## src/rtl/hamming_pkg.sv

```systemverilog
// Shared definitions for the Hamming SECDED codec: width helpers, encoder,
// syndrome and data extraction functions, and the decode result record.
// The functions work on maximum-width vectors so one definition serves every P
// up to MAX_P. Bits above the active code width are kept at zero.
package hamming_pkg;

   localparam int MAX_P = 6;
   localparam int MAX_N = 1 << MAX_P;
   localparam int MAX_K = MAX_N - MAX_P - 1;

   typedef struct packed {
      logic [MAX_K-1:0] data;
      logic [MAX_P-1:0] syndrome;
      logic             corrected;
      logic             uncorrectable;
   } decode_t;

   function automatic int data_w(input int p);
      return (1 << p) - p - 1;
   endfunction

   function automatic int code_w(input int p);
      return 1 << p;
   endfunction

   function automatic logic is_pow2(input int pos);
      return (pos != 0) && ((pos & (pos - 1)) == 0);
   endfunction

   // Data bits go into the non-power-of-two positions in ascending order.
   // Parity j covers every position with bit j set. Position 0 holds the
   // overall parity of the whole word.
   function automatic logic [MAX_N-1:0] hamming_encode(input int p, input logic [MAX_K-1:0] d);
      logic [MAX_N-1:0] cw;
      logic             par;
      int               k;
      cw = '0;
      k  = 0;
      for (int pos = 1; pos < MAX_N; pos++) begin
         if (pos < code_w(p) && !is_pow2(pos)) begin
            cw[pos] = d[k];
            k       = k + 1;
         end
      end
      for (int j = 0; j < MAX_P; j++) begin
         if (j < p) begin
            par = 1'b0;
            for (int pos = 1; pos < MAX_N; pos++) begin
               if (pos < code_w(p) && pos[j]) begin
                  par = par ^ cw[pos];
               end
            end
            cw[1 << j] = par;
         end
      end
      cw[0] = ^cw;
      return cw;
   endfunction

   // The syndrome is the XOR of the indices of all set bits, excluding position 0.
   function automatic logic [MAX_P-1:0] syndrome(input int p, input logic [MAX_N-1:0] cw);
      logic [MAX_P-1:0] s;
      s = '0;
      for (int pos = 1; pos < MAX_N; pos++) begin
         if (pos < code_w(p) && cw[pos]) begin
            s = s ^ pos[MAX_P-1:0];
         end
      end
      return s;
   endfunction

   // Collects the data positions back into a packed data word.
   function automatic logic [MAX_K-1:0] extract_data(input int p, input logic [MAX_N-1:0] cw);
      logic [MAX_K-1:0] d;
      int               k;
      d = '0;
      k = 0;
      for (int pos = 1; pos < MAX_N; pos++) begin
         if (pos < code_w(p) && !is_pow2(pos)) begin
            d[k] = cw[pos];
            k    = k + 1;
         end
      end
      return d;
   endfunction

endpackage

```

## src/rtl/hamming_secded_pipe_if.sv

```systemverilog
// Input and output streams of the SECDED pipe. The master drives words in and
// accepts words out. The slave is the codec.
interface hamming_secded_pipe_if import hamming_pkg::*; #(parameter int P = 3);
   localparam int K = data_w(P);
   localparam int N = code_w(P);

   logic [K-1:0] in_data;
   logic [N-1:0] in_err;
   logic         in_valid;
   logic         in_ready;
   logic [K-1:0] out_data;
   logic         out_valid;
   logic         out_ready;
   logic [P-1:0] out_syndrome;
   logic         out_corrected;
   logic         out_uncorrectable;

   modport master (
      output in_data, in_err, in_valid, out_ready,
      input  in_ready, out_data, out_valid, out_syndrome, out_corrected, out_uncorrectable
   );

   modport slave (
      input  in_data, in_err, in_valid, out_ready,
      output in_ready, out_data, out_valid, out_syndrome, out_corrected, out_uncorrectable
   );
endinterface

```

## src/rtl/hamming_secded_decoder.sv

```systemverilog
// Combinational SECDED decoder. An odd overall parity marks a single error at
// position s, where s = 0 means the overall parity bit itself. An even overall
// parity with a nonzero syndrome marks a double error. For a double error the
// data is passed through uncorrected.
module hamming_secded_decoder import hamming_pkg::*; #(
   parameter  int P = 3,
   localparam int K = data_w(P),
   localparam int N = code_w(P)
) (
   input  logic [N-1:0] rx,
   output logic [K-1:0] data,
   output logic [P-1:0] syn,
   output logic         corrected,
   output logic         uncorrectable
);

   logic [MAX_N-1:0] rx_ext_s;
   logic [MAX_N-1:0] fixed_s;
   logic [MAX_P-1:0] syn_full_s;
   logic [MAX_K-1:0] data_full_s;

   // Compute the syndrome and overall parity, flip the bit in error, and extract the data.
   always_comb begin
      rx_ext_s         = '0;
      rx_ext_s[N-1:0]  = rx;
      syn_full_s       = syndrome(P, rx_ext_s);
      fixed_s          = rx_ext_s;
      corrected        = 1'b0;
      uncorrectable    = 1'b0;
      if (^rx) begin
         fixed_s[syn_full_s] = ~fixed_s[syn_full_s];
         corrected           = 1'b1;
      end else if (syn_full_s != '0) begin
         uncorrectable = 1'b1;
      end else begin
         corrected = 1'b0;
      end
      data_full_s = extract_data(P, fixed_s);
      data        = data_full_s[K-1:0];
      syn         = syn_full_s[P-1:0];
   end

endmodule

```

## src/rtl/hamming_secded_pipe.sv

```systemverilog
// Two-stage SECDED link. Stage 1 registers the encoded word with the injected
// errors. Stage 2 registers the decoded result. Each stage loads whenever the
// next stage is empty or draining. Saturating counters track corrected and
// uncorrectable words at the output handshake.
module hamming_secded_pipe import hamming_pkg::*; #(
   parameter  int P     = 3,
   parameter  int CNT_W = 16,
   localparam int K     = data_w(P),
   localparam int N     = code_w(P)
) (
   input  logic                  clk,
   input  logic                  rst,
   hamming_secded_pipe_if.slave  bus,
   input  logic                  clear_counts,
   output logic [CNT_W-1:0]      corr_count,
   output logic [CNT_W-1:0]      uncorr_count
);

   logic             s1_valid_r;
   logic [N-1:0]     s1_rx_r;
   logic             out_valid_r;
   logic [K-1:0]     out_data_r;
   logic [P-1:0]     out_syn_r;
   logic             out_corr_r;
   logic             out_unc_r;
   logic [CNT_W-1:0] corr_cnt_r;
   logic [CNT_W-1:0] unc_cnt_r;

   logic             s2_load_s;
   logic             s1_advance_s;
   logic             in_ready_s;
   logic             accept_s;
   logic             out_hs_s;
   logic [MAX_K-1:0] in_data_ext_s;
   logic [MAX_N-1:0] enc_full_s;
   logic [K-1:0]     dec_data_s;
   logic [P-1:0]     dec_syn_s;
   logic             dec_corr_s;
   logic             dec_unc_s;

   assign s2_load_s    = !out_valid_r || bus.out_ready;
   assign s1_advance_s = s1_valid_r && s2_load_s;
   assign in_ready_s   = !s1_valid_r || s1_advance_s;
   assign accept_s     = bus.in_valid && in_ready_s;
   assign out_hs_s     = out_valid_r && bus.out_ready;

   // Zero-extend the input data and encode it at the maximum width.
   always_comb begin
      in_data_ext_s         = '0;
      in_data_ext_s[K-1:0]  = bus.in_data;
      enc_full_s            = hamming_encode(P, in_data_ext_s);
   end

   hamming_secded_decoder #(.P(P)) u_decoder (
      .rx            (s1_rx_r),
      .data          (dec_data_s),
      .syn           (dec_syn_s),
      .corrected     (dec_corr_s),
      .uncorrectable (dec_unc_s)
   );

   // Stage 1: capture the encoded word with the errors applied, and hold it while stage 2 is stalled.
   always_ff @(posedge clk) begin
      if (rst) begin
         s1_valid_r <= 1'b0;
         s1_rx_r    <= '0;
      end else if (in_ready_s) begin
         s1_valid_r <= bus.in_valid;
         if (accept_s) begin
            s1_rx_r <= enc_full_s[N-1:0] ^ bus.in_err;
         end else begin
            s1_rx_r <= s1_rx_r;
         end
      end else begin
         s1_valid_r <= s1_valid_r;
      end
   end

   // Stage 2: register the decode result. All outputs hold until the handshake.
   always_ff @(posedge clk) begin
      if (rst) begin
         out_valid_r <= 1'b0;
         out_data_r  <= '0;
         out_syn_r   <= '0;
         out_corr_r  <= 1'b0;
         out_unc_r   <= 1'b0;
      end else if (s2_load_s) begin
         out_valid_r <= s1_valid_r;
         if (s1_valid_r) begin
            out_data_r <= dec_data_s;
            out_syn_r  <= dec_syn_s;
            out_corr_r <= dec_corr_s;
            out_unc_r  <= dec_unc_s;
         end else begin
            out_data_r <= out_data_r;
         end
      end else begin
         out_valid_r <= out_valid_r;
      end
   end

   // Saturating error counters. A clear takes priority over an increment in the same cycle.
   always_ff @(posedge clk) begin
      if (rst || clear_counts) begin
         corr_cnt_r <= '0;
         unc_cnt_r  <= '0;
      end else if (out_hs_s) begin
         if (out_corr_r && !(&corr_cnt_r)) begin
            corr_cnt_r <= corr_cnt_r + {{(CNT_W-1){1'b0}}, 1'b1};
         end else begin
            corr_cnt_r <= corr_cnt_r;
         end
         if (out_unc_r && !(&unc_cnt_r)) begin
            unc_cnt_r <= unc_cnt_r + {{(CNT_W-1){1'b0}}, 1'b1};
         end else begin
            unc_cnt_r <= unc_cnt_r;
         end
      end else begin
         corr_cnt_r <= corr_cnt_r;
      end
   end

   assign bus.in_ready          = in_ready_s;
   assign bus.out_valid         = out_valid_r;
   assign bus.out_data          = out_data_r;
   assign bus.out_syndrome      = out_syn_r;
   assign bus.out_corrected     = out_corr_r;
   assign bus.out_uncorrectable = out_unc_r;
   assign corr_count            = corr_cnt_r;
   assign uncorr_count          = unc_cnt_r;

endmodule

```

## src/flat_wrapper.sv

```systemverilog
// flat-port wrapper written by rule: the top's interface ports become plain ports
module hamming_secded_pipe_flat import hamming_pkg::*;
#(
   parameter  int P     = 3,
   parameter  int CNT_W = 16,
   localparam int K     = data_w(P),
   localparam int N     = code_w(P)
)
  (clk, rst, clear_counts, corr_count, uncorr_count, bus_in_data, bus_in_err, bus_in_valid, bus_out_ready, bus_in_ready, bus_out_data, bus_out_valid, bus_out_syndrome, bus_out_corrected, bus_out_uncorrectable);
  hamming_secded_pipe_if #(.P(P)) bus_i ();
  input  logic clk;
  input  logic rst;
  input  logic clear_counts;
  output logic [CNT_W-1:0] corr_count;
  output logic [CNT_W-1:0] uncorr_count;
  input wire logic [$bits(bus_i.in_data)-1:0] bus_in_data;
  input wire logic [$bits(bus_i.in_err)-1:0] bus_in_err;
  input wire logic [$bits(bus_i.in_valid)-1:0] bus_in_valid;
  input wire logic [$bits(bus_i.out_ready)-1:0] bus_out_ready;
  output wire logic [$bits(bus_i.in_ready)-1:0] bus_in_ready;
  output wire logic [$bits(bus_i.out_data)-1:0] bus_out_data;
  output wire logic [$bits(bus_i.out_valid)-1:0] bus_out_valid;
  output wire logic [$bits(bus_i.out_syndrome)-1:0] bus_out_syndrome;
  output wire logic [$bits(bus_i.out_corrected)-1:0] bus_out_corrected;
  output wire logic [$bits(bus_i.out_uncorrectable)-1:0] bus_out_uncorrectable;
  assign bus_i.in_data = bus_in_data;
  assign bus_i.in_err = bus_in_err;
  assign bus_i.in_valid = bus_in_valid;
  assign bus_i.out_ready = bus_out_ready;
  assign bus_in_ready = bus_i.in_ready;
  assign bus_out_data = bus_i.out_data;
  assign bus_out_valid = bus_i.out_valid;
  assign bus_out_syndrome = bus_i.out_syndrome;
  assign bus_out_corrected = bus_i.out_corrected;
  assign bus_out_uncorrectable = bus_i.out_uncorrectable;
  hamming_secded_pipe #(.P(P), .CNT_W(CNT_W)) u_core (.clk(clk), .rst(rst), .bus(bus_i), .clear_counts(clear_counts), .corr_count(corr_count), .uncorr_count(uncorr_count));
endmodule
```

## config.mk

```make
export PLATFORM = asap7
export DESIGN_NAME = hamming_secded_pipe_flat
export DESIGN_NICKNAME = d
export VERILOG_FILES = /design/src/rtl/hamming_pkg.sv /design/src/rtl/hamming_secded_pipe_if.sv /design/src/rtl/hamming_secded_decoder.sv /design/src/rtl/hamming_secded_pipe.sv /design/src/flat_wrapper.sv
export SDC_FILE = /design/constraint.sdc
export NUM_CORES = 1
export LEC_CHECK = 0
export BUFFER_PORTS_ARGS = -buffer_cell BUFx2_ASAP7_75t_R
export CORE_AREA = 1 1 11.4 11.6
export CORNER = BC
export CTS_BUF_LIST = BUFx16f_ASAP7_75t_R
export CTS_CLUSTER_SIZE = 10
export DETAILED_ROUTE_END_ITERATION = 16
export DIE_AREA = 0 0 12.4 12.6
export SYNTH_ARGS = -nofsm -noshare
export SYNTH_HDL_FRONTEND = slang
export SYNTH_SLANG_ARGS = --single-unit
```

## constraint.sdc

```tcl
# times in ps, capacitances in fF
create_clock -name clk -period 300 [get_ports clk]
set_clock_uncertainty 10 [all_clocks]
set_input_delay 45 -clock clk [delete_from_list [all_inputs] [get_ports clk]]
set_output_delay 45 -clock clk [all_outputs]
set_load 5 [all_outputs]
```

Word level (Yosys, flattened, before mapping)
Index checks and enable logic that the tools add are counted.
{ "totals": {"output_inout_bits": 43, "register_bits": 51} }
{ "classes": {"n_bitwise": 14, "n_addsub": 2, "magnitude_cmp": 2, "mux": 16, "reduce_logical": 22} }
{ "ops": {"columns": ["operator", "n"], "rows": [
  ["$bwmux W64", 1],
  ["$reduce_xor A64 Y1", 1],
  ["$add A16 B1 Y16 const B", 2],
  ["$reduce_and A16 Y1", 2],
  ["$mux W3", 4],
  ["$mux W8", 1],
  ["$reduce_and A2 Y1", 4],
  ["$reduce_xor A8 Y1", 1],
  ["$xor A8 B8 Y8", 1],
  ["$lt A6 B7 Y1 const B", 1],
  ["$bmux W1 S6", 1],
  ["$demux W1 S6", 1],
  ["$ge A6 B1 Y1 const B", 1],
  ["$logic_and A1 B1 Y1", 6],
  ["$mux W1", 6],
  ["$not A2 Y2", 3],
  ["$reduce_bool A6 Y1", 1],
  ["$xor A1 B1 Y1", 6],
  ["$logic_not A1 Y1", 4],
  ["$mux W2", 2],
  ["$logic_or A1 B1 Y1", 3],
  ["$not A3 Y3", 1],
  ["$not A1 Y1 const A", 2],
  ["$not A1 Y1", 1]
]} }

Logic depth before layout (Yosys ltp)
Gate-level depths: netlist (run 1).
{ "logic_depth": {"depth_word": 17, "ltp_mapped": 7, "depth_no_buf": 6} }

Modules after synthesis
Synthesis (run 1) repeated with hierarchy kept, for this count alone.
{ "hier_totals": {"cells_unflattened": 366, "hier_area_um2": 47.545} }
{ "by_module_without_submodules": {"columns": ["mod", "seq_area_each_um2", "area_per_inst_um2", "cells_per_inst", "n_inst"], "rows": [
  ["hamming_secded_pipe", 14.872, 42.253, 319, 1],
  ["hamming_secded_decoder", 0.000, 5.293, 47, 1]
]} }

Least setup slack after synthesis (run 1)
No wires, ideal clock.
{ "synth_path": {"path_type": "register to register", "startpoint": "register u_core.unc_cnt_r[3], in the netlist u_core.uncorr_count[3]", "endpoint": "register u_core.unc_cnt_r[14], in the netlist u_core.uncorr_count[14]", "period_less_slack_ps": 237.9, "setup_slack_ps": 62.1, "setup_time_ps": 15.2, "path_stages_with_launch": 7, "required_ps": 274.8, "t_arrival_ps": 212.7, "cell_sequence": "DFFHQNx1 OR4x1 OR5x1 OR3x2 OR4x1 OAI21x1 AND3x2"} }
{ "synth_between": {"elab_chain_cells": 4, "elab_cells_between_ends": 5, "cone_classes": "add/sub: 1; reduce/logical: 4"} }
{ "synth_rtl": {"columns": ["element", "line", "text"], "rows": [
  ["start: declaration", "hamming_secded_pipe.sv:27", "logic [CNT_W-1:0] unc_cnt_r;"],
  ["start signal: assignment", "hamming_secded_pipe.sv:114", "unc_cnt_r <= unc_cnt_r + {{(CNT_W-1){1'b0}}, 1'b1};"],
  ["start signal: assignment", "hamming_secded_pipe.sv:116", "unc_cnt_r <= unc_cnt_r;"],
  ["parallel branches: the longest is 4 deep, another holds $add A16 B1 Y16", null, null]
]} }
Parallel ways; which one is timed is not known.
A chain may end at the register's enable or synchronous reset.

Final worst setup path (run 1)
Same ends and word-level chain as after synthesis.

==> impl_metrics.csv, run 1 <==
group,metric,value,unit
synth,syn_area,42.0,sq um
status,outcome,"finished, final reports clean",
die,dieHeight,12.6,microns
global_route,track_usage,5.89,%
die,fp.dieArea,156,sq um
synth,ys_warn_count,1,
setup_path,critPathCaptureType,"flip-flop",
synth,ys_seq_area_share,35.4,%
drt,dr_total_vias,2775,
cts,ctsResizeCount,0,
global_route,grt_pass1_wl,1.21,mm
setup_path,cp-start-kind,"flip-flop",
synth,synth_ff_type,"DFFHQNx1",
drt,vias_per_cell,5.97,
final_layout,nets,405,
timing,fmax,4.12,GHz
timing,setup_tns,0,ps
final_layout,syn_to_final_growth,18.8,%
setup_path,path_common_cell,"OR4x1",
place,dp.final_hpwl,582,microns
place,numPortBuffers,59,
place,gp_congestion,0.515,
cts,cts_buffers,5,
drt,dr.pass1.iters,3,
global_route,grt-ovfl-total,0,
cts,ctsHoldBuffers,0,
drt,drc,0,
drt,wl_m2,315,microns
synth,synth_nets,349,
synth,ys_types,32,
timing,finalSetupViolCount,0,
cts,clk_path_buf_depth,2,
cts,cts_tree,"done",
timing,slew_violations,0,
setup_path,cp_num_buf_inv,0,
setup_path,critPathMaxStageDelay,46,ps
timing,period_needed,243,ps
setup_path,critical_path.cell_chain,"OR4x1 -> OR5x1 -> OR3x2 -> OR4x1 -> OAI21x1 -> AND3x2",
power_and_ir_drop,ir_drop,4.55,mV
cts,root_buffer,"BUFx16f",
synth,syn-instance-count,332,
die,die_w,12.4,microns
drt,wl,733,microns
die,row_count,38,
setup_path,crit_family,"simple AND/OR/NAND/NOR gates",
place,place_ws,53.0,ps
setup_path,slowest_stage,"DFFHQNx1",
synth,syn_area_per_cell,0.127,sq um
setup_path,timing_worst_setup_path_type,"reg2reg",
hold_path,holdCritPathClass,"in2reg",
final_layout,finalNonFillerCells,465,
timing,slew_headroom,77.0,%
cts,clkTransAtPathRegs,10,ps
flow_run,drv_cap,0,
synth,ys_ff_latch,51,
timing,worst_pin_slew,73.6,ps
drt,m4WireLength,57,microns
power_and_ir_drop,p_leak,0.0324,uW
synth,async_reset_ff_share,0,%
timing,setup_ws,57.4,ps
setup_path,arrival,257,ps
drt,antenna_left,0,
drt,wire_per_inst,1.58,microns
global_route,grt_pass1_vias,2683,
timing,finalHoldViolations,0,
global_route,grt_max_degree,19,
timing,rsz0062_at_grt,"false",
drt,drtIter0Drc,63,
cts,cts_sinks,51,
die,design.core.area,106,sq um
setup_path,required,314,ps
cts,clock_latency,32,ps
drt,routed-wl-m3,332,microns
timing,finalCritPeriodShare,80.9,%
cts,cts_setup_buffers,0,
die,initial_core_util,39.5,%
power_and_ir_drop,powerDensity,14500,mW/mm^2
cts,cts.htree.levels,2,
place,dp_cells,457,
setup_path,crit_fanout,5,
power_and_ir_drop,fin_total_pwr,725,uW
die,ios,60,
final_layout,drive_gt1_share,40.4,%
final_layout,n_antenna_cell,0,
==> cell families (layout without fill, tap and decap cells) <==
kind of cell / Yosys count / in the layout / share of synthesized area, %
and+or+nand+nor: 117 / 117 / 26.1
buffers and inverters: 68 / 125 / 7.91
DFF: 51 / 51 / 35.4
adders and majority gates: 1 / 1 / 0.312
xor gates and xnor gates: 39 / 39 / 15.0
AOI/OAI and AO/OA: 56 / 56 / 15.4
==> final cells by class <==
class                           count  area, sq um
Clock inverter                      2        0.160
Fill cell                         571         56.4
Clock buffer                        6         1.92
Inverter                           56         2.45
Sequential cell                    51         14.9
Timing Repair Buffer               61         4.48
Tap cell                           76         2.22
Multi-Input combinational cell    213         23.9
==> registers in the layout, indices dropped and copies added, names as in the netlist, 3 cells and up <==
name / count
u_core.bus.out_data: 4
u_core.bus.out_syndrome: 3
u_core.corr_count: 16
u_core.s1_rx_r: 8
u_core.uncorr_count: 16
==> final timing paths <==
path / startpoint / end / slack [ps] / cells past startpoint
worst min register to register: u_core.uncorr_count[15]$_SDFFE_PP0P_ / u_core.uncorr_count[15]$_SDFFE_PP0P_ / 33 / 1
worst max-delay path: u_core.uncorr_count[3]$_SDFFE_PP0P_ / u_core.uncorr_count[14]$_SDFFE_PP0P_ / 57 / 6
worst max register to register: u_core.uncorr_count[3]$_SDFFE_PP0P_ / u_core.uncorr_count[14]$_SDFFE_PP0P_ / 57 / 6
worst min-delay path: rst / u_core.bus.out_data[1]$_SDFFE_PP0P_ / 19 / 2
==> cells in the final DEF (no fill, tap or decap), types with 7 or more instances in the layout <==
cell	instances
OR4x1	9
INVx1	57
OR2x2	13
OR3x1	18
AND3x1	18
NOR2x1	10
OA211x2	16
AND2x2	11
AO21x1	11
OAI21x1	9
BUFx2	59
XNOR2x2	27
NAND2x1	20
DFFHQNx1	51
OA21x2	7
XOR2x2	9
==> report_power, final <==
part	internal (uW)	switching, uW	total (uW)
Sequential	269	10.3	279
Combinational	83.1	71.6	155
Clock	186	105	291
Total	538	187	725
==> routing by layer <==
metal | vias up | track usage [%] | part of all wire (%)
M1 | 1203 | - | -
M6 | 0 | 0 | 0
M2 | 1443 | 13.3 | 43
M5 | 0 | 2.28 | 3.7
M3 | 99 | 11.0 | 45
M4 | 30 | 2.51 | 7.8
M7 | - | 0 | 0
==> cell usage after synthesis, types with 2 or more instances <==
library cell	number	share of area, %
XNOR2x2	27	10
DFFHQNx1	51	35
AND2x2	11	2.3
OR4x1	9	2.2
NAND3x1	2	0.76
OR5x1	5	1.4
BUFx2	12	2.1
NAND2x1	20	4.2
INVx1	56	5.8
XNOR2x1	3	1.2
NOR2x1	10	2.1
AOI21x1	4	1.1
AOI211x1	5	2.1
AND3x1	18	3.7
OA211x2	16	4.4
OA21x2	7	1.7
AO21x1	11	2.3
OR3x1	18	3.7
AO22x1	2	0.62
AND4x1	4	0.97
XOR2x2	9	3.4
OR2x2	13	2.7
OAI21x1	9	2.5
OR2x4	2	0.55
==> metrics by stage <==
stage,instance area (sq um),hold slack (ps),utilization (%)
final,50.0,18.8,47.0
after CTS,50.0,18.0,47.0
after detailed placement,47.9,32.5,45.0
after global routing,50.0,18.1,47.0
after global placement,47.9,32.6,45.0
after floorplan,42.0,30.7,-
Note: power is estimated with default switching activity, not from simulation.
==> inputs of run 2 (changes only) <==
--- a/config.mk
+++ b/config.mk
@@ -5,13 +5,14 @@
 export SDC_FILE = /design/constraint.sdc
 export NUM_CORES = 1
 export LEC_CHECK = 0
+export ABC_AREA = 1
 export BUFFER_PORTS_ARGS = -buffer_cell BUFx2_ASAP7_75t_R
-export CORE_AREA = 1 1 11.4 11.6
+export CORE_AREA = 1 1 12.2 12.4
 export CORNER = BC
 export CTS_BUF_LIST = BUFx16f_ASAP7_75t_R
 export CTS_CLUSTER_SIZE = 10
 export DETAILED_ROUTE_END_ITERATION = 16
-export DIE_AREA = 0 0 12.4 12.6
+export DIE_AREA = 0 0 13.2 13.4
 export SYNTH_ARGS = -nofsm -noshare
 export SYNTH_HDL_FRONTEND = slang
 export SYNTH_SLANG_ARGS = --single-unit
==> constraint.sdc (replaced) <==
# times in ps, capacitances in fF
create_clock -name clk -period 220 [get_ports clk]
set_clock_uncertainty 10 [all_clocks]
set_input_delay 33 -clock clk [delete_from_list [all_inputs] [get_ports clk]]
set_output_delay 33 -clock clk [all_outputs]
set_load 5 [all_outputs]
==> run 2 against run 1 <==
Effect of this change:
- critical path depth grew 2
- combinational power rose by 79%
- non-clock buffer count grew 47
- routed wire length rose by 17%
- via count rose by 18%
- final cell count increased by 23%
- final area is 23% higher
- highest routed layer unchanged
==> impl_metrics.csv, run 2 <==
group,metric,value,unit
timing,setup_ws,2.82,ps
synth,synthTopCellsByArea,"DFFHQNx1 (30%), XOR2x2 (11%), AOI21x1 (10%)",
setup_path,cp-start-kind,"flip-flop",
drt,drtIter0Drc,49,
power_and_ir_drop,powerDensity,17100,mW/mm^2
timing,finalHoldViolations,0,
cts,clk_path_buf_depth,2,
global_route,track_usage,6.19,%
timing,finalSetupViolCount,0,
global_route,grt_max_degree,16,
drt,wire_per_inst,1.49,microns
die,fp.dieArea,177,sq um
timing,slew_headroom,71.8,%
die,row_count,41,
final_layout,regArea,14.9,sq um
synth,synth_top_area_cell,"DFFHQNx1",
final_layout,syn_to_final_growth,25.6,%
cts,ctsHoldBuffers,0,
synth,syn-instance-count,387,
place,numPortBuffers,59,
synth,synth_ff_type,"DFFHQNx1",
final_layout,mostFrequentLayoutCells,"BUFx2 (60), NAND2x1 (48), DFFHQNx1 (48)",
cts,root_buffer,"BUFx16f",
global_route,grt_pass1_vias,3256,
die,design.core.area,123,sq um
setup_path,required,233,ps
synth,syn_area_per_cell,0.126,sq um
final_layout,drive_gt1_share,48.8,%
cts,cts_tree,"done",
final_layout,fillerInstances,645,
setup_path,reg2reg_from,"u_core.s1_rx_r[1]$_SDFFE_PP0P_",
final_layout,nets,508,
timing,finalCritPeriodShare,98.7,%
flow_run,drv_cap,0,
place,dp.final_hpwl,702,microns
place,dp_cells,554,
drt,dr.pass1.iters,2,
place,gp_congestion,0.515,
cts,cts_buffers,5,
hold_path,hold_start,"bus_in_valid",
cts,cts_sinks,51,
final_layout,finalNonFillerCells,574,
timing,fmax,4.60,GHz
synth,synth.cells.most_frequent,"DFFHQNx1 (51), NAND2x1 (51), INVx1 (47), AOI21x1 (42), XOR2x2 (35)",
drt,drc,0,
synth,ys_ff_latch,51,
setup_path,arrival,230,ps
setup_path,worstSetupStartpoint,"u_core.s1_rx_r[1]$_SDFFE_PP0P_",
timing,worst_pin_slew,90.2,ps
cts,cts.htree.levels,2,
drt,wl,858,microns
power_and_ir_drop,p_leak,0.0429,uW
die,ios,60,
place,place_ws,-2.50,ps
global_route,grt_pass1_wl,1.43,mm
synth,synth_nets,404,
final_layout,layout_commonest_cell,"BUFx2",
hold_path,holdCritPathClass,"in2reg",
die,die_w,13.2,microns
timing,rsz0062_at_grt,"true",
power_and_ir_drop,ir_drop,8.09,mV
setup_path,critPathCaptureType,"flip-flop",
setup_path,crit_fanout,5,
setup_path,timing_worst_setup_path_type,"reg2reg",
timing,period_needed,217,ps
synth,yosys.area.top_type_share,30.5,%
cts,clock_latency,35,ps
synth,syn_area,48.8,sq um
final_layout,multi_input_area,29.8,sq um
drt,antenna_left,0,
cts,clkTransAtPathRegs,11,ps
synth,ys_types,32,
final_layout,n_antenna_cell,0,
timing,slew_violations,0,
die,initial_core_util,39.6,%
drt,vias_per_cell,5.72,
drt,dr_total_vias,3282,
global_route,grt-ovfl-total,0,
die,dieHeight,13.4,microns
synth,async_reset_ff_share,0,%
synth,ys_warn_count,1,
synth,ys_seq_area_share,30.5,%
status,outcome,"finished, final reports clean",
-- run 2: changes by cell type in the layout (fill, tap and decap cells not counted), moves of 17 or more --
cell	before	now
NAND2x1	20	48
AOI21x1	4	42
INVx2	0	19
NOR2x1	10	28
XOR2x2	9	35
NAND2x2	0	17
OR3x1	18	0
XNOR2x2	27	5
BUFx3	2	43
-- run 2: final timing paths --
path                                                             end  slack, ps  cells past startpoint
worst min-delay path                  u_core.s1_valid_r$_SDFFE_PP0P_          6                      2
worst max register to register   u_core.bus.out_data[1]$_SDFFE_PP0P_          3                      8
worst min register to register  u_core.uncorr_count[14]$_SDFFE_PP0P_         26                      1
worst max-delay path             u_core.bus.out_data[1]$_SDFFE_PP0P_          3                      8
-- run 2: final cells by class --
class,instances,area share (%)
timing repair buffer,108,14.4
timing repair inverter,1,0.0951
inverter,66,5.37
tap,82,3.90
sequential,51,24.3
clock buffer,6,3.14
multi-input combinational,258,48.6
clock inverter,2,0.190
-- run 2: per-layer routing --
metal,GRT usage [%],wire (microns)
M3,13.1,431
M4,2.20,57
M5,1.87,25
M7,0,0
M6,0,0
M2,12.8,344
-- run 2: per-stage QoR --
stage	util (%)	setup TNS (ps)	total power [uW]	hold slack, ps	area (sq um)
finish	49.8	0	1050	6.33	61.3
global route	49.8	-24.6	1080	5.70	61.3
CTS	48.8	0	1050	5.46	60.1
detailed placement	47.1	-10.8	658	26.2	58.0
global placement	47.1	-4.12	659	26.0	58.0
floorplan	-	-124	601	25.1	49.1
-- run 2: what timing repair did --
action	4_1_cts	5_1_grt
gates cloned	0	2
gates resized for setup	3	5
pin swaps	0	6
setup buffers	0	10
endpoints found under the setup margin	4	15
-- run 2: logic make-up after synthesis --
| family | count (synthesis) | synth area share (%) |
|---|---|---|
| xor+xnor | 42 | 13.9 |
| buf+inv | 78 | 9.20 |
| compound gates | 89 | 20.4 |
| flops | 51 | 30.5 |
| simple gates | 127 | 26.0 |
-- run 2: power breakdown --
group / switching, uW / total [uW] / leakage, uW / internal (uW)
registers: 7.79 / 375 / 0.00848 / 367
logic: 149 / 278 / 0.0324 / 129
clock network: 142 / 393 / 0.00202 / 251
-- run 2: worst max-delay path: stages, from the launching register on --
cell and delay, ps:
DFFHQNx2 51, BUFx3 19, XOR2x2 24, XOR2x2 27
NAND2x1 12, OR4x1 30, AOI21x1 12, OAI21x1 12
AOI21x1 10
==> inputs of run 3 (changes only) <==
--- a/config.mk
+++ b/config.mk
@@ -7,12 +7,14 @@
 export LEC_CHECK = 0
 export ABC_AREA = 1
 export BUFFER_PORTS_ARGS = -buffer_cell BUFx2_ASAP7_75t_R
-export CORE_AREA = 1 1 12.2 12.4
+export CORE_AREA = 1 1 12.1 12.3
 export CORNER = BC
 export CTS_BUF_LIST = BUFx16f_ASAP7_75t_R
 export CTS_CLUSTER_SIZE = 10
 export DETAILED_ROUTE_END_ITERATION = 16
-export DIE_AREA = 0 0 13.2 13.4
+export DIE_AREA = 0 0 13.1 13.3
 export SYNTH_ARGS = -nofsm -noshare
 export SYNTH_HDL_FRONTEND = slang
+export SYNTH_HIERARCHICAL = 1
+export SYNTH_MINIMUM_KEEP_SIZE = 0
 export SYNTH_SLANG_ARGS = --single-unit
==> run 3 against run 2 <==
Effect of this change:
- critical endpoint is now u_core/bus.out_data[3]$_SDFFE_PP0P_
- worst setup slack worse by 26 ps
- sequential power hardly changed
- critical path depth is 5 higher
- routed wire length is 4.7% lower
- global-route usage hardly changed
- worst hold slack better by 2.0 ps
- utilization is 1.1 points lower
- the flow now finishes with violations (setup timing)
- largest cell class unchanged
- final cell count is 1.2% higher
- clock-buffer cell count stayed put
- combinational power is 12% higher
- synthesized cell count is 4.1% higher
- register-to-register slack worse by 26 ps
==> impl_metrics.csv, run 3 <==
group,metric,value,unit
die,die_w,13.1,microns
cts,root_buffer,"BUFx16f",
synth,async_reset_ff_share,0,%
final_layout,mostFrequentLayoutCells,"INVx1 (68), BUFx2 (59), NOR2x1 (52)",
setup_path,rr_endpoint,"u_core/bus.out_data[3]$_SDFFE_PP0P_",
setup_path,rr_worst_depth,13,
place,place_ws,-36.5,ps
setup_path,r2r_slack,-23,ps
die,design.core.area,123,sq um
final_layout,n_antenna_cell,0,
final_layout,drive_gt1_share,40.1,%
timing,period_needed,243,ps
synth,synth_ff_type,"DFFHQNx1",
cts,clk_path_buf_depth,2,
drt,drtIter0Drc,34,
timing,setup_tns,-94.8,ps
timing,slew_headroom,76.2,%
drt,antenna_left,0,
global_route,track_usage,6.24,%
setup_path,path_common_cell,"NOR2x2",
final_layout,nets,516,
global_route,grt_max_degree,19,
timing,rsz0062_at_grt,"true",
die,dieHeight,13.3,microns
synth,post-synth-top-count-cell,"INVx1",
power_and_ir_drop,pwr-share-clk,36.4,%
hold_path,holdPathStages,2,
power_and_ir_drop,p_sw,306,uW
setup_path,timing_worst_setup_path_type,"reg2reg",
die,ios,60,
drt,vias_per_cell,5.52,
power_and_ir_drop,p_leak,0.0385,uW
flow_run,drv_cap,0,
drt,m4WireLength,78,microns
setup_path,arrival,262,ps
setup_path,critPathMaxStageDelay,40,ps
place,numPortBuffers,59,
cts,clock_latency,33,ps
synth,ys_ff_latch,51,
power_and_ir_drop,pwr-share-comb,29.0,%
timing,slew_violations,0,
timing,finalHoldViolations,0,
setup_path,cp_num_buf_inv,2,
final_layout,fillerInstances,690,
setup_path,slowest_stage,"DFFHQNx1",
cts,cts_buffers,5,
setup_path,crit_fanout,5,
final_layout,regArea,14.9,sq um
power_and_ir_drop,internal-power,766,uW
place,gp_congestion,0.519,
timing,whs,8.31,ps
timing,worst_pin_slew,76.3,ps
final_layout,fin_util,48.7,%
cts,cts_sinks,51,
hold_path,hold_start,"bus_in_valid",
synth,syn-instance-count,403,
drt,wire_per_inst,1.41,microns
die,row_count,41,
power_and_ir_drop,p_seq_share,34.6,%
synth,syn_area_per_cell,0.120,sq um
synth,ys_seq_area_share,30.8,%
drt,dr.pass1.iters,4,
power_and_ir_drop,powerDensity,18000,mW/mm^2
cts,cts.htree.levels,2,
timing,finalCritPeriodShare,111,%
place,dp.final_hpwl,682,microns
synth,ys_warn_count,34,
setup_path,critPathCaptureType,"flip-flop",
setup_path,critical_path.cell_chain,"INVx2 -> XOR2x1 -> XOR2x2 -> NOR2x2 -> NOR2x2 -> NOR2x2 -> OAI21x1 -> NAND2x1 -> NAND2x2 -> AOI21x1 -> INVx1 -> NAND2x1 -> OA211x2",
drt,routed-wl-m3,366,microns
power_and_ir_drop,swShare,28.6,%
synth,syn_area,48.4,sq um
setup_path,required,238,ps
drt,dr_total_vias,3206,
synth,synth.cells.most_frequent,"INVx1 (70), NOR2x1 (54), DFFHQNx1 (51), NAND2x1 (36), AOI21x1 (35)",
synth,yosys.area.top_type_share,30.8,%
global_route,grt_pass1_wl,1.42,mm
timing,setup_ws,-23.5,ps
cts,ctsHoldBuffers,0,
timing,finalSetupViolCount,5,
cts,clkTransAtPathRegs,10,ps
final_layout,syn_to_final_growth,23.4,%
final_layout,multi_input_area,29.0,sq um
hold_path,hold_path_end,"u_core/s1_valid_r$_SDFFE_PP0P_",
status,outcome,"finished, violations left",
synth,synth_nets,420,
timing,fmax,4.11,GHz
setup_path,reg2reg_from,"u_core/s1_rx_r[3]$_SDFFE_PP0P_",
drt,wl_m2,352,microns
global_route,grt-ovfl-total,0,
die,initial_core_util,39.5,%
status,violations,"setup timing",
drt,wl,818,microns
die,fp.dieArea,174,sq um
drt,drc,0,
global_route,grt_pass1_vias,3232,
setup_path,crit_family,"simple AND/OR/NAND/NOR gates",
synth,ys_types,27,
setup_path,cp-start-kind,"flip-flop",
cts,cts_tree,"done",
synth,synth_top_area_cell,"DFFHQNx1",
final_layout,layout_commonest_cell,"INVx1",
power_and_ir_drop,ir_drop,8.54,mV
hold_path,holdCritPathClass,"in2reg",
synth,synthTopCellsByArea,"DFFHQNx1 (31%), NOR2x1 (9.8%), AOI21x1 (8.4%)",
## run 3: cell count changes in the layout (fill, tap and decap cells not counted), sizes merged, moves of 7 or more
cell / before / now
AO21: 5 / 13
OAI21: 16 / 24
NOR2: 32 / 63
AOI21: 42 / 35
INV: 69 / 76
BUF: 114 / 106
NAND2: 65 / 42
XOR2: 37 / 20
## run 3: cell families after synthesis
group           Yosys count  share of synthesized area [%]
simple gates            140                           28.3
flops                    51                           30.8
buf+inv                  86                           9.44
xor+xnor                 27                           8.98
compound gates           99                           22.6
## run 3: timing repair
action,4_1_cts,5_1_grt
hold endpoints to repair,0,0
pin swaps,1,4
setup buffers,2,1
endpoints found under the setup margin,5,5
resized for setup,2,1
## run 3: routing by layer
layer,vias up,share of wire [%],global-route usage (%)
M7,-,0,0
M6,0,0,0
M5,0,2.4,1.73
M4,29,9.5,3.50
M3,104,45,11.6
M2,1631,43,13.9
M1,1442,-,-
## run 3: per-stage QoR
| step | std cells | total power, uW | area [sq um] |
|---|---|---|---|
| floorplan | 403 | 623 | 48.4 |
| global placement | 571 | 688 | 57.3 |
| detailed placement | 571 | 689 | 57.3 |
| CTS | 580 | 1080 | 59.5 |
| global route | 581 | 1100 | 59.7 |
| finish | 581 | 1070 | 59.7 |
## run 3: power by group through the flow
stage	clock network, uW	registers, uW	logic, uW
finish	390	372	311
global route	406	371	326
CTS	395	372	310
detailed placement	0	381	308
global placement	0	381	307
floorplan	0	381	242
## run 3: how the worst max path moves through the flow
| stage | startpoint | endpoint | cells past startpoint |
|---|---|---|---|
| after global placement | u_core/s1_rx_r[3]$_SDFFE_PP0P_ | u_core/bus.out_data[1]$_SDFFE_PP0P_ | 13 |
| final | u_core/s1_rx_r[3]$_SDFFE_PP0P_ | u_core/bus.out_data[3]$_SDFFE_PP0P_ | 13 |
| after CTS | u_core/s1_rx_r[3]$_SDFFE_PP0P_ | u_core/bus.out_data[3]$_SDFFE_PP0P_ | 13 |
| after floorplan | u_core/s1_rx_r[3]$_SDFFE_PP0P_ | u_core/bus.out_data[0]$_SDFFE_PP0P_ | 14 |
| after global routing | u_core/s1_rx_r[3]$_SDFFE_PP0P_ | u_core/bus.out_data[3]$_SDFFE_PP0P_ | 13 |
| after detailed placement | u_core/s1_rx_r[3]$_SDFFE_PP0P_ | u_core/bus.out_data[3]$_SDFFE_PP0P_ | 13 |
## run 3: area by class of cell
type	instances	area share, %
clock inverter	1	0.122
clock buffer	6	3.23
inverter	75	5.74
sequential	51	24.9
timing repair buffer	100	13.3
multi-input combinational	266	48.7
tap	82	4.01
